`src/rtl/do_tan_so_ena_if.sv`:
```
// Bus bundle for the enable-pulse frequency meter: run/stimulus toward the meter,
// measurement results (freq, valid, ovf, sw_code, match) back from it.
interface do_tan_so_ena_if #(
    parameter int CNT_W = 10
);
    logic             run;
    logic             ena_in;
    logic [CNT_W-1:0] freq;
    logic             valid;
    logic             ovf;
    logic [1:0]       sw_code;
    logic             match;

    modport master (output run, ena_in, input  freq, valid, ovf, sw_code, match);
    modport slave  (input  run, ena_in, output freq, valid, ovf, sw_code, match);
endinterface

```
`src/rtl/do_tan_so_ena.sv`:
```
// Enable-pulse frequency meter: counts ena_in rising edges per gate window and classifies the rate.
// Optional classification (sw_code/match) is built only when DO_TAN_SO_CLASSIFY_EN is defined.
module do_tan_so_ena #(
    parameter int GATE_CYCLES = 50_000_000,
    parameter int CNT_W       = 10,
    parameter int TOL         = 1
) (
    input  logic           ckht,
    input  logic           rst_n,
    do_tan_so_ena_if.slave bus
);
    localparam int               GW        = (GATE_CYCLES > 1) ? $clog2(GATE_CYCLES) : 1;
    localparam logic [GW-1:0]    GATE_LAST = GW'(GATE_CYCLES - 1);
    localparam logic [CNT_W-1:0] CNT_MAX   = '1;

    if (GATE_CYCLES < 2 || TOL < 0 || CNT_W < 1 || CNT_W > 31) begin : g_bad_params
        $error("do_tan_so_ena: unsupported parameter set");
    end

    typedef enum logic {IDLE, MEASURE} state_t;

    state_t           state, state_nx;
    logic [GW-1:0]    gate_q, gate_d;
    logic [CNT_W-1:0] cnt_q, cnt_d, cnt_inc;
    logic             sat_q, sat_d, sat_inc;
    logic             ena_d;
    logic             edge_seen;
    logic             load;

    assign edge_seen = bus.ena_in & ~ena_d;

    // Count and saturation flag as they stand after this cycle's edge, so an
    // edge on the last gate cycle still lands in the window being closed.
    assign cnt_inc = (edge_seen && cnt_q != CNT_MAX) ? cnt_q + CNT_W'(1) : cnt_q;
    assign sat_inc = sat_q | (edge_seen & (cnt_q == CNT_MAX));

    always_comb begin
        // NOTE: every signal gets a default before the case, otherwise a missed branch infers a latch.
        state_nx = state;
        gate_d   = gate_q;
        cnt_d    = cnt_q;
        sat_d    = sat_q;
        load     = 1'b0;
        case (state)
            IDLE: begin
                gate_d = '0;
                cnt_d  = '0;
                sat_d  = 1'b0;
                if (bus.run) state_nx = MEASURE;
            end
            MEASURE: begin
                if (!bus.run) begin
                    // Abort wins over a coinciding end of window.
                    state_nx = IDLE;
                    gate_d   = '0;
                    cnt_d    = '0;
                    sat_d    = 1'b0;
                end else if (gate_q == GATE_LAST) begin
                    load   = 1'b1;
                    gate_d = '0;
                    cnt_d  = '0;
                    sat_d  = 1'b0;
                end else begin
                    gate_d = gate_q + GW'(1);
                    cnt_d  = cnt_inc;
                    sat_d  = sat_inc;
                end
            end
            default: state_nx = IDLE;
        endcase
    end

    // NOTE: sequential state uses non-blocking assignments so every register samples pre-edge values.
    always_ff @(posedge ckht or negedge rst_n) begin
        if (!rst_n) begin
            state     <= IDLE;
            gate_q    <= '0;
            cnt_q     <= '0;
            sat_q     <= 1'b0;
            ena_d     <= 1'b0;
            bus.freq  <= '0;
            bus.ovf   <= 1'b0;
            bus.valid <= 1'b0;
        end else begin
            state     <= state_nx;
            gate_q    <= gate_d;
            cnt_q     <= cnt_d;
            sat_q     <= sat_d;
            ena_d     <= bus.ena_in;
            bus.valid <= load;
            if (load) begin
                bus.freq <= cnt_inc;
                bus.ovf  <= sat_inc;
            end
        end
    end

`ifdef DO_TAN_SO_CLASSIFY_EN
    logic [31:0] f32, nominal, dev;
    logic [1:0]  code_nx;
    logic        match_nx;

    always_comb begin
        f32     = 32'(cnt_inc);
        code_nx = 2'b11;
        nominal = 32'd100;
        if (f32 < 32'd11) begin
            code_nx = 2'b00;
            nominal = 32'd1;
        end else if (f32 < 32'd35) begin
            code_nx = 2'b01;
            nominal = 32'd20;
        end else if (f32 < 32'd75) begin
            code_nx = 2'b10;
            nominal = 32'd50;
        end
        dev      = (f32 >= nominal) ? f32 - nominal : nominal - f32;
        match_nx = (dev <= 32'(TOL));
    end

    always_ff @(posedge ckht or negedge rst_n) begin
        if (!rst_n) begin
            bus.sw_code <= 2'b00;
            bus.match   <= 1'b0;
        end else if (load) begin
            bus.sw_code <= code_nx;
            bus.match   <= match_nx;
        end
    end
`else
    assign bus.sw_code = 2'b00;
    assign bus.match   = 1'b0;
`endif
endmodule

```
`src/flat_wrapper.sv`:
```
// flat-port wrapper written by rule: the top's interface ports become plain ports
module do_tan_so_ena_flat 
#(
    parameter int GATE_CYCLES = 50_000_000,
    parameter int CNT_W       = 10,
    parameter int TOL         = 1
)
  (ckht, rst_n, bus_run, bus_ena_in, bus_freq, bus_valid, bus_ovf, bus_sw_code, bus_match);
  do_tan_so_ena_if #(.CNT_W(CNT_W)) bus_i ();
  input  logic ckht;
  input  logic rst_n;
  input wire logic [$bits(bus_i.run)-1:0] bus_run;
  input wire logic [$bits(bus_i.ena_in)-1:0] bus_ena_in;
  output wire logic [$bits(bus_i.freq)-1:0] bus_freq;
  output wire logic [$bits(bus_i.valid)-1:0] bus_valid;
  output wire logic [$bits(bus_i.ovf)-1:0] bus_ovf;
  output wire logic [$bits(bus_i.sw_code)-1:0] bus_sw_code;
  output wire logic [$bits(bus_i.match)-1:0] bus_match;
  assign bus_i.run = bus_run;
  assign bus_i.ena_in = bus_ena_in;
  assign bus_freq = bus_i.freq;
  assign bus_valid = bus_i.valid;
  assign bus_ovf = bus_i.ovf;
  assign bus_sw_code = bus_i.sw_code;
  assign bus_match = bus_i.match;
  do_tan_so_ena #(.GATE_CYCLES(GATE_CYCLES), .CNT_W(CNT_W), .TOL(TOL)) u_core (.ckht(ckht), .rst_n(rst_n), .bus(bus_i));
endmodule
```
`config.mk`:
```
export PLATFORM = asap7
export DESIGN_NAME = do_tan_so_ena_flat
export DESIGN_NICKNAME = d
export VERILOG_FILES = /design/src/rtl/do_tan_so_ena_if.sv /design/src/rtl/do_tan_so_ena.sv /design/src/flat_wrapper.sv
export SDC_FILE = /design/constraint.sdc
export NUM_CORES = 1
export LEC_CHECK = 0
export ABC_AREA = 0
export CAP_MARGIN = 20
export CORE_ASPECT_RATIO = 1.75
export CORE_MARGIN = 2
export CORE_UTILIZATION = 45
export CORNER = TC
export DETAILED_ROUTE_END_ITERATION = 12
export DONT_BUFFER_PORTS = 1
export SKIP_CTS_REPAIR_TIMING = 1
export SYNTH_ARGS = -nofsm -noshare
export SYNTH_HDL_FRONTEND = slang
export SYNTH_SLANG_ARGS = --single-unit
export TNS_END_PERCENT = 20
```
`constraint.sdc`:
```
# times in ps, capacitances in fF
create_clock -name ckht -period 800 [get_ports ckht]
set_input_delay 120 -clock ckht [delete_from_list [all_inputs] [get_ports ckht]]
set_output_delay 120 -clock ckht [all_outputs]
set_load 3 [all_outputs]
```
==> results of run 1 <==
## registers in the layout, summed over array words and instances (netlist names)
register          flops
u_core.ena_d          1
u_core.bus.ovf        1
u_core.cnt_q         10
u_core.state          1
u_core.gate_q        26
u_core.bus.freq      10
u_core.sat_q          1
u_core.bus.valid      1
## kinds of logic after synthesis
kind of cell,after synthesis
AND/OR/NAND/NOR,114
flip-flops,51
AO/OA/AOI/OAI,39
buffers and inverters,35
XOR/XNOR,5
other,2
## through the flow
| step | total power (W) | utilization | area [um2] | instances |
|---|---|---|---|---|
| 2_1_floorplan | 0.0000532 | - | 40.1 | 298 |
| 3_3_place_gp | 0.0000526 | 0.508 | 41.4 | 374 |
| 3_5_place_dp | 0.0000527 | 0.508 | 41.4 | 374 |
| 4_1_cts | 0.0000878 | 0.516 | 42.1 | 381 |
| 5_1_grt | 0.0000906 | 0.516 | 42.1 | 381 |
| 6_report | 0.0000870 | 0.516 | 42.1 | 381 |
## synthesized netlist by cell type (2+ instances only)
| library cell | instances |
|---|---|
| AND2x2 | 4 |
| AND3x1 | 21 |
| AO21x1 | 7 |
| AOI21x1 | 5 |
| BUFx2 | 5 |
| BUFx3 | 4 |
| BUFx6f | 2 |
| DFFASRHQNx1 | 51 |
| INVx1 | 23 |
| NAND2x1 | 17 |
| NOR2x1 | 15 |
| NOR3x1 | 3 |
| OA211x2 | 2 |
| OA21x2 | 10 |
| OAI21x1 | 12 |
| OR2x2 | 9 |
| OR3x1 | 20 |
| OR4x1 | 13 |
| OR5x1 | 6 |
| XOR2x2 | 4 |
## metal layers
layer	wire length [um]	vias up	GRT usage	share of wire
M7	0	-	0	0
M6	0	0	0	0
M5	19	0	0.0152	0.028
M4	41	20	0.0139	0.061
M3	399	97	0.115	0.60
M2	208	1294	0.0833	0.31
M1	-	875	-	-
## where the power goes
part           switching (W)  internal, W
combinational     0.00000409  0.000000916
clock              0.0000226    0.0000132
sequential       0.000000361    0.0000458
## final cells by class
| cell class | instances | area share |
|---|---|---|
| tap | 88 | 0.0610 |
| tie | 54 | 0.0562 |
| clock buffer | 6 | 0.0139 |
| sequential | 51 | 0.460 |
| inverter | 23 | 0.0239 |
| clock inverter | 1 | 0.00173 |
| multi-input combinational | 158 | 0.384 |
## worst max path at each step
stage | start | slack [ps] | cells after the start | end
CTS | u_core.gate_q[0] | 375 | 5 | u_core.bus.freq[4]
finish | u_core.gate_q[0] | 376 | 5 | u_core.bus.freq[4]
global placement | u_core.gate_q[0] | 382 | 5 | u_core.bus.freq[4]
floorplan | u_core.gate_q[0] | 473 | 8 | u_core.bus.freq[0]
detailed placement | u_core.gate_q[0] | 376 | 5 | u_core.bus.freq[4]
global route | u_core.gate_q[0] | 359 | 5 | u_core.bus.freq[4]
==> flow_metrics.py, run 1 <==
metrics = {
    "cells_and_area": {
        "seqCellArea_um2": 19.3,
        "nets": 297,
        "fill_cells": 447,
        "multi_input_area_um2": 16.1,
        "final_cell_mix": "DFFASRHQNx1, TIEHIx1, INVx1",
        "n_antenna_cell": 0,
        "drive_gt1_frac": 0.150,
        "area_growth_syn_to_layout_pct": 11.2,
    },
    "route": {
        "drcViolationCount": 0,
        "via_per_inst": 6.00,
        "num_vias": 2286,
        "drtPass1Iterations": 4,
        "ant_nets": 0,
        "wl_per_cell_um": 1.75,
        "totalWireLength_um": 668,
        "drtIter0Drc": 27,
    },
    "timing": {
        "fin_skew_ps": 3.58,
        "max_freq_mhz": 2360,
        "setup_viol": 0,
        "tns_ps": 0,
        "fin_crit_sh": 0.530,
        "drv_slew": 0,
        "setup_slack_ps": 376,
        "worstMarginPinSlew_ps": 136,
        "holdWs_ps": 33.8,
        "rsz0062_at_grt": "false",
        "hold_viol": 0,
        "min_period_ps": 424,
        "relSlewSlack": 0.576,
    },
    "clock_tree": {
        "clk_pin_slew_ps": 27,
        "cts_tree": "built",
        "clock_latency_ps": 58,
        "htreeDepth": 2,
        "numCtsBuffers": 5,
        "root_buffer": "BUFx4",
        "clock_sinks": 51,
        "clock_path_buffers": 2,
    },
    "global_route": {
        "grt_max_degree": 52,
        "grt_pass1_wl_mm": 1.09,
        "grt.total_usage": 0.0477,
        "grt_pass1_vias": 2200,
        "overflow": 0,
    },
    "synthesis": {
        "synth_simple_gate_area_frac": 0.287,
        "yosys-top-cells-area": "DFFASRHQNx1, AND3x1, OR3x1, NAND2x1, OAI21x1",
        "yosysWarnings": 1,
        "netlist_instances": 246,
        "ys_types": 33,
        "synthAdderAreaFrac": 0,
        "synth_seq_cells": 51,
        "syn_avg_cell_area_um2": 0.154,
        "yosysTopAreaCell": "DFFASRHQNx1",
        "syn_area_um2": 37.8,
        "synth.yosys.seq_area_share": 0.511,
        "ys.flop_type": "DFFASRHQNx1",
        "async_flop_share": 1.00,
        "synth_top_area_frac": 0.511,
        "synth_compound_gate_area_share": 0.118,
        "synth_comb_area_leader": "simple AND/OR/NAND/NOR gates",
        "synth_xor_area_frac": 0.0212,
    },
    "setup_path": {
        "cp-start-kind": "register",
        "reg2reg_depth": 5,
        "slowest_delay_ps": 87,
        "slowest_stage": "NOR2x1",
        "rrSetupSlack_ps": 376,
        "r2r-end": "u_core.bus.freq[4]",
        "cp_top_family": "simple AND/OR/NAND/NOR gates",
        "crit_required_ps": 844,
        "critPathKind": "register to register",
        "crit_arrival_ps": 467,
        "path_max_fanout": 18,
        "reg2reg_from": "u_core.gate_q[0]",
        "end_kind": "register",
        "cp_cell_sequence": "OR5x1, OR2x6, OR4x1, NOR2x1, AO21x1",
        "path_buf_inv": 0,
    },
    "floorplan": {
        "die-area_um2": 176,
        "num_rows": 44,
        "start_util": 0.464,
        "ios": 19,
        "die_w_um": 10.9,
        "core_region_area_um2": 81.5,
        "die_h_um": 16.1,
    },
    "power": {
        "max-vdd-ir-drop_uv": 696,
        "powerDensity_mw_per_mm2": 2070,
        "p_leak_nw": 26.5,
    },
    "place": {
        "io_buffers": 0,
        "place_ws_ps": 376,
        "place.gp.congestion": 0.529,
        "hpwl_um": 497,
    },
    "run": {
        "maxCapViolations": 0,
    },
    "outcome": {
        "outcome": "finished, final reports clean",
    },
    "hold_path": {
        "min_path_type": "primary input to async pin",
    },
}
(Power assumes the default switching activity.)
==> inputs of run 2 (changes only) <==
Clock period 800 ps to 362 ps, I/O delays scaled along.
==> flow_metrics.py, run 2 (same netlist as run 1, synthesis figures left out) <==
metrics = {
    "place": {
        "hpwl_um": 521,
        "place.gp.congestion": 0.553,
        "io_buffers": 0,
        "place_ws_ps": 18.9,
        "placed_area_um2": 42.3,
    },
    "setup_path": {
        "crit_arrival_ps": 382,
        "path_buf_inv": 1,
        "cp_top_family": "simple AND/OR/NAND/NOR gates",
        "cp-start-kind": "register",
        "critPathKind": "register to register",
        "r2r-end": "u_core.bus.freq[8]",
        "path_max_fanout": 7,
        "rrSetupSlack_ps": 21,
        "slowest_stage": "DFFASRHQNx1",
        "slowest_delay_ps": 79,
        "reg2reg_from": "u_core.gate_q[0]",
        "crit_required_ps": 402,
        "reg2reg_depth": 6,
        "end_kind": "register",
        "cp_cell_sequence": "OR5x1, OR2x6, OR4x1, BUFx3, OR3x1, OAI21x1",
    },
    "timing": {
        "holdWs_ps": 9.89,
        "drv_slew": 0,
        "max_freq_mhz": 2930,
        "setup_viol": 0,
        "setup_slack_ps": 20.8,
        "tns_ps": 0,
        "hold_viol": 0,
        "fin_crit_sh": 0.943,
        "worstMarginPinSlew_ps": 105,
        "min_period_ps": 341,
        "rsz0062_at_grt": "false",
        "fin_skew_ps": 4.37,
        "relSlewSlack": 0.671,
    },
    "cells_and_area": {
        "top_regs": "u_core.gate_q: 26 flops, u_core.bus.freq: 10 flops, u_core.cnt_q: 10 flops",
        "drive_gt1_frac": 0.194,
        "nets": 312,
        "fin_area_um2": 43.8,
        "final_cell_mix": "DFFASRHQNx1, TIEHIx1, INVx1",
        "area_growth_syn_to_layout_pct": 15.6,
        "fill_cells": 453,
        "n_antenna_cell": 0,
        "top_register": "u_core.gate_q",
        "largest_reg_flops": 26,
    },
    "floorplan": {
        "die_w_um": 10.9,
        "ios": 19,
        "num_rows": 44,
        "start_util": 0.464,
        "die-area_um2": 176,
        "die_h_um": 16.1,
        "core_region_area_um2": 81.5,
    },
    "clock_tree": {
        "cts_tree": "built",
        "root_buffer": "BUFx4",
        "numCtsBuffers": 5,
        "clk_pin_slew_ps": 27,
        "clock_sinks": 51,
        "clock_latency_ps": 59,
        "htreeDepth": 2,
        "clock_path_buffers": 2,
    },
    "route": {
        "totalWireLength_um": 678,
        "ant_nets": 0,
        "drtPass1Iterations": 2,
        "routed-wl-m3_um": 416,
        "wl_m2_um": 213,
        "wl_m4_um": 28,
        "drtIter0Drc": 68,
        "num_vias": 2360,
        "wl_per_cell_um": 1.71,
        "drcViolationCount": 0,
        "via_per_inst": 5.94,
    },
    "global_route": {
        "grt_pass1_vias": 2346,
        "grt.total_usage": 0.0486,
        "overflow": 0,
        "grt_pass1_wl_mm": 1.12,
        "grt_max_degree": 52,
    },
    "power": {
        "powerDensity_mw_per_mm2": 4990,
        "p_leak_nw": 29.5,
        "max-vdd-ir-drop_uv": 1920,
    },
    "hold_path": {
        "min_path_type": "primary input to async pin",
    },
    "outcome": {
        "outcome": "finished, final reports clean",
    },
    "run": {
        "maxCapViolations": 0,
    },
}
## run 2: cell types whose count changed in the layout (fill, tap and decap cells not counted), sizes merged
cell	delta
BUF	+16
## run 2: report_power, final
group	switching [W]	internal (W)
clock network	0.0000531	0.0000471
logic	0.0000125	0.00000374
registers	0.000000721	0.000101
total	0.0000664	0.000152
## run 2: cell type report
cell class	count	area (um2)	share of cell area
Timing Repair Buffer	15	1.39	0.0317
Tap cell	88	2.57	0.0586
Clock buffer	7	0.889	0.0203
Tie cell	54	2.36	0.0540
Inverter	23	1.01	0.0230
Sequential cell	51	19.3	0.442
Clock inverter	1	0.0729	0.00167
Multi-Input combinational cell	158	16.1	0.369
## run 2: layer usage
metal | share of wire | vias to the layer above | GRT usage
M7 | 0 | - | 0
M6 | 0 | 0 | 0
M5 | 0.029 | 0 | 0.0162
M4 | 0.041 | 20 | 0.0143
M3 | 0.61 | 63 | 0.122
M2 | 0.31 | 1371 | 0.0785
M1 | - | 906 | -
## run 2: worst max-delay path by stage
stage	startpoint	cells after the start	slack, ps	to
floorplan	u_core.gate_q[0]	8	35	u_core.bus.freq[0]
global placement	u_core.gate_q[0]	6	23	u_core.bus.freq[3]
detailed placement	u_core.gate_q[0]	6	19	u_core.bus.freq[3]
CTS	u_core.gate_q[0]	6	20	u_core.bus.freq[3]
global route	u_core.gate_q[0]	5	10	u_core.bus.valid
finish	u_core.gate_q[0]	6	21	u_core.bus.freq[8]
## run 2: through the flow
| step | instances | util | total power [W] |
|---|---|---|---|
| 2_1_floorplan | 298 | - | 0.000118 |
| 5_1_grt | 397 | 0.537 | 0.000227 |
| 3_3_place_gp | 383 | 0.519 | 0.000117 |
| 3_5_place_dp | 383 | 0.519 | 0.000117 |
| 4_1_cts | 391 | 0.530 | 0.000216 |
| 6_report | 397 | 0.537 | 0.000218 |
==> inputs of run 3 (changes only) <==
Settings changed: CELL_PAD_IN_SITES_DETAIL_PLACEMENT set to 1, CELL_PAD_IN_SITES_GLOBAL_PLACEMENT set to 2, CORE_UTILIZATION 45 to 40, PLACE_DENSITY_LB_ADDON set to 0.1.
==> flow_metrics.py, run 3 (same netlist as run 1, synthesis figures left out) <==
metrics = {
    "place": {
        "place_ws_ps": 15.7,
        "place.gp.congestion": 0.572,
        "placed_area_um2": 42.5,
        "dpl.cell_count": 390,
        "hpwl_um": 581,
        "io_buffers": 0,
    },
    "run": {
        "maxCapViolations": 0,
    },
    "timing": {
        "hold_viol": 0,
        "rsz0062_at_grt": "false",
        "setup_slack_ps": 12.2,
        "max_freq_mhz": 2860,
        "setup_viol": 0,
        "fin_crit_sh": 0.966,
        "fin_skew_ps": 6.39,
        "min_period_ps": 350,
        "drv_slew": 0,
        "tns_ps": 0,
        "worstMarginPinSlew_ps": 223,
        "relSlewSlack": 0.302,
    },
    "setup_path": {
        "end_kind": "register",
        "cp-start-kind": "register",
        "cp-endpoint": "u_core.gate_q[17]",
        "cp_top_family": "simple AND/OR/NAND/NOR gates",
        "reg2reg_from": "u_core.gate_q[21]",
        "path_max_fanout": 20,
        "slowest_delay_ps": 78,
        "rrSetupSlack_ps": 12,
        "path_depth": 6,
        "timing.critical_path.mode_cell": "OR4x1",
        "cp_cell_sequence": "OR4x1, OR5x1, OR4x1, BUFx3, AND2x4, OA211x2",
        "r2r-end": "u_core.gate_q[17]",
        "path_buf_inv": 1,
        "slowest_stage": "DFFASRHQNx1",
        "reg2reg_depth": 6,
        "crit_arrival_ps": 405,
        "critPathKind": "register to register",
        "crit_required_ps": 417,
        "startpoint": "u_core.gate_q[21]",
    },
    "floorplan": {
        "start_util": 0.409,
        "ios": 19,
        "num_rows": 47,
        "die_h_um": 16.9,
        "die-area_um2": 191,
        "core_region_area_um2": 92.5,
        "die_w_um": 11.4,
    },
    "route": {
        "ant_nets": 0,
        "drtIter0Drc": 32,
        "wl_per_cell_um": 1.90,
        "num_vias": 2389,
        "drcViolationCount": 0,
        "via_per_inst": 5.91,
        "drtPass1Iterations": 4,
        "totalWireLength_um": 768,
    },
    "power": {
        "clockPowerShare": 0.446,
        "intPower_w": 0.000136,
        "p_switching_w": 0.0000764,
        "max-vdd-ir-drop_uv": 1600,
        "comb_power_share": 0.076,
        "swShare": 0.360,
        "seq_power_share": 0.478,
        "powerDensity_mw_per_mm2": 4820,
        "p_leak_nw": 29.4,
    },
    "global_route": {
        "grt_max_degree": 52,
        "grt_pass1_wl_mm": 1.22,
        "grt.total_usage": 0.0506,
        "grt_pass1_vias": 2392,
        "overflow": 0,
    },
    "cells_and_area": {
        "fin_area_um2": 44.0,
        "drive_gt1_frac": 0.197,
        "largest_reg_flops": 26,
        "top_register": "u_core.gate_q",
        "top_regs": "u_core.gate_q: 26 flops, u_core.bus.freq: 10 flops, u_core.cnt_q: 10 flops",
        "nets": 313,
        "n_antenna_cell": 0,
        "final_cells": 404,
        "final_cell_mix": "DFFASRHQNx1, TIEHIx1, INVx1",
        "post-route-util": 0.476,
        "fill_cells": 626,
        "area_growth_syn_to_layout_pct": 16.4,
    },
    "outcome": {
        "outcome": "finished, final reports clean",
    },
    "clock_tree": {
        "clock_path_buffers": 2,
        "clock_sinks": 51,
        "htreeDepth": 2,
        "clk_pin_slew_ps": 34,
        "root_buffer": "BUFx4",
        "cts_tree": "built",
        "numCtsBuffers": 5,
        "clock_latency_ps": 62,
    },
    "hold_path": {
        "min_path_type": "primary input to register",
    },
}
-- run 3: worst reg2reg max path, delay by kind of cell, from the launching register on --
family                 cells  stage delay [ps]
AND/OR/NAND/NOR            4              183
flip-flops                 1               78
buffers and inverters      1               32
AO/OA/AOI/OAI              1               51
-- run 3: metal layers --
| layer | global-route usage | wire length [um] | share of wire | vias to the layer above |
|---|---|---|---|---|
| M1 | - | - | - | 908 |
| M6 | 0 | 0 | 0 | 0 |
| M5 | 0.0208 | 37 | 0.048 | 0 |
| M2 | 0.0842 | 245 | 0.32 | 1379 |
| M4 | 0.0112 | 28 | 0.036 | 22 |
| M3 | 0.124 | 457 | 0.60 | 80 |
| M7 | 0 | 0 | 0 | - |
-- run 3: layout make-up --
class | instances | area, um2 | area share
Inverter | 23 | 1.01 | 0.0228
Clock inverter | 3 | 0.554 | 0.0126
Sequential cell | 51 | 19.3 | 0.439
Tie cell | 54 | 2.36 | 0.0536
Tap cell | 94 | 2.74 | 0.0623
Clock buffer | 5 | 0.510 | 0.0116
Timing Repair Buffer | 16 | 1.39 | 0.0315
Multi-Input combinational cell | 158 | 16.1 | 0.367
-- run 3: worst min-delay path by stage --
stage | start | to | slack [ps] | depth (start not counted)
floorplan | rst_n | u_core.bus.freq[0] | 33 | 0
global placement | rst_n | u_core.bus.freq[3] | 34 | 0
detailed placement | rst_n | u_core.bus.freq[3] | 34 | 0
CTS | rst_n | u_core.bus.valid | -37 | 0
global route | bus_run | u_core.state | 2 | 2
finish | bus_run | u_core.state | 4 | 2
-- run 3: per-stage QoR --
step	total power, W	hold WS (ps)
final	0.000212	4.40
after global routing	0.000219	1.89
after CTS	0.000209	-37.4
after detailed placement	0.000117	34.3
after global placement	0.000117	34.5
after floorplan	0.000118	33.1
-- run 3: power groups by stage --
stage	logic (W)	clock network [W]	registers, W
after detailed placement	0.0000116	0	0.000105
after floorplan	0.0000122	0	0.000105
final	0.0000161	0.0000946	0.000102
after global placement	0.0000116	0	0.000105
after CTS	0.0000117	0.0000953	0.000102
after global routing	0.0000174	0.0000995	0.000102
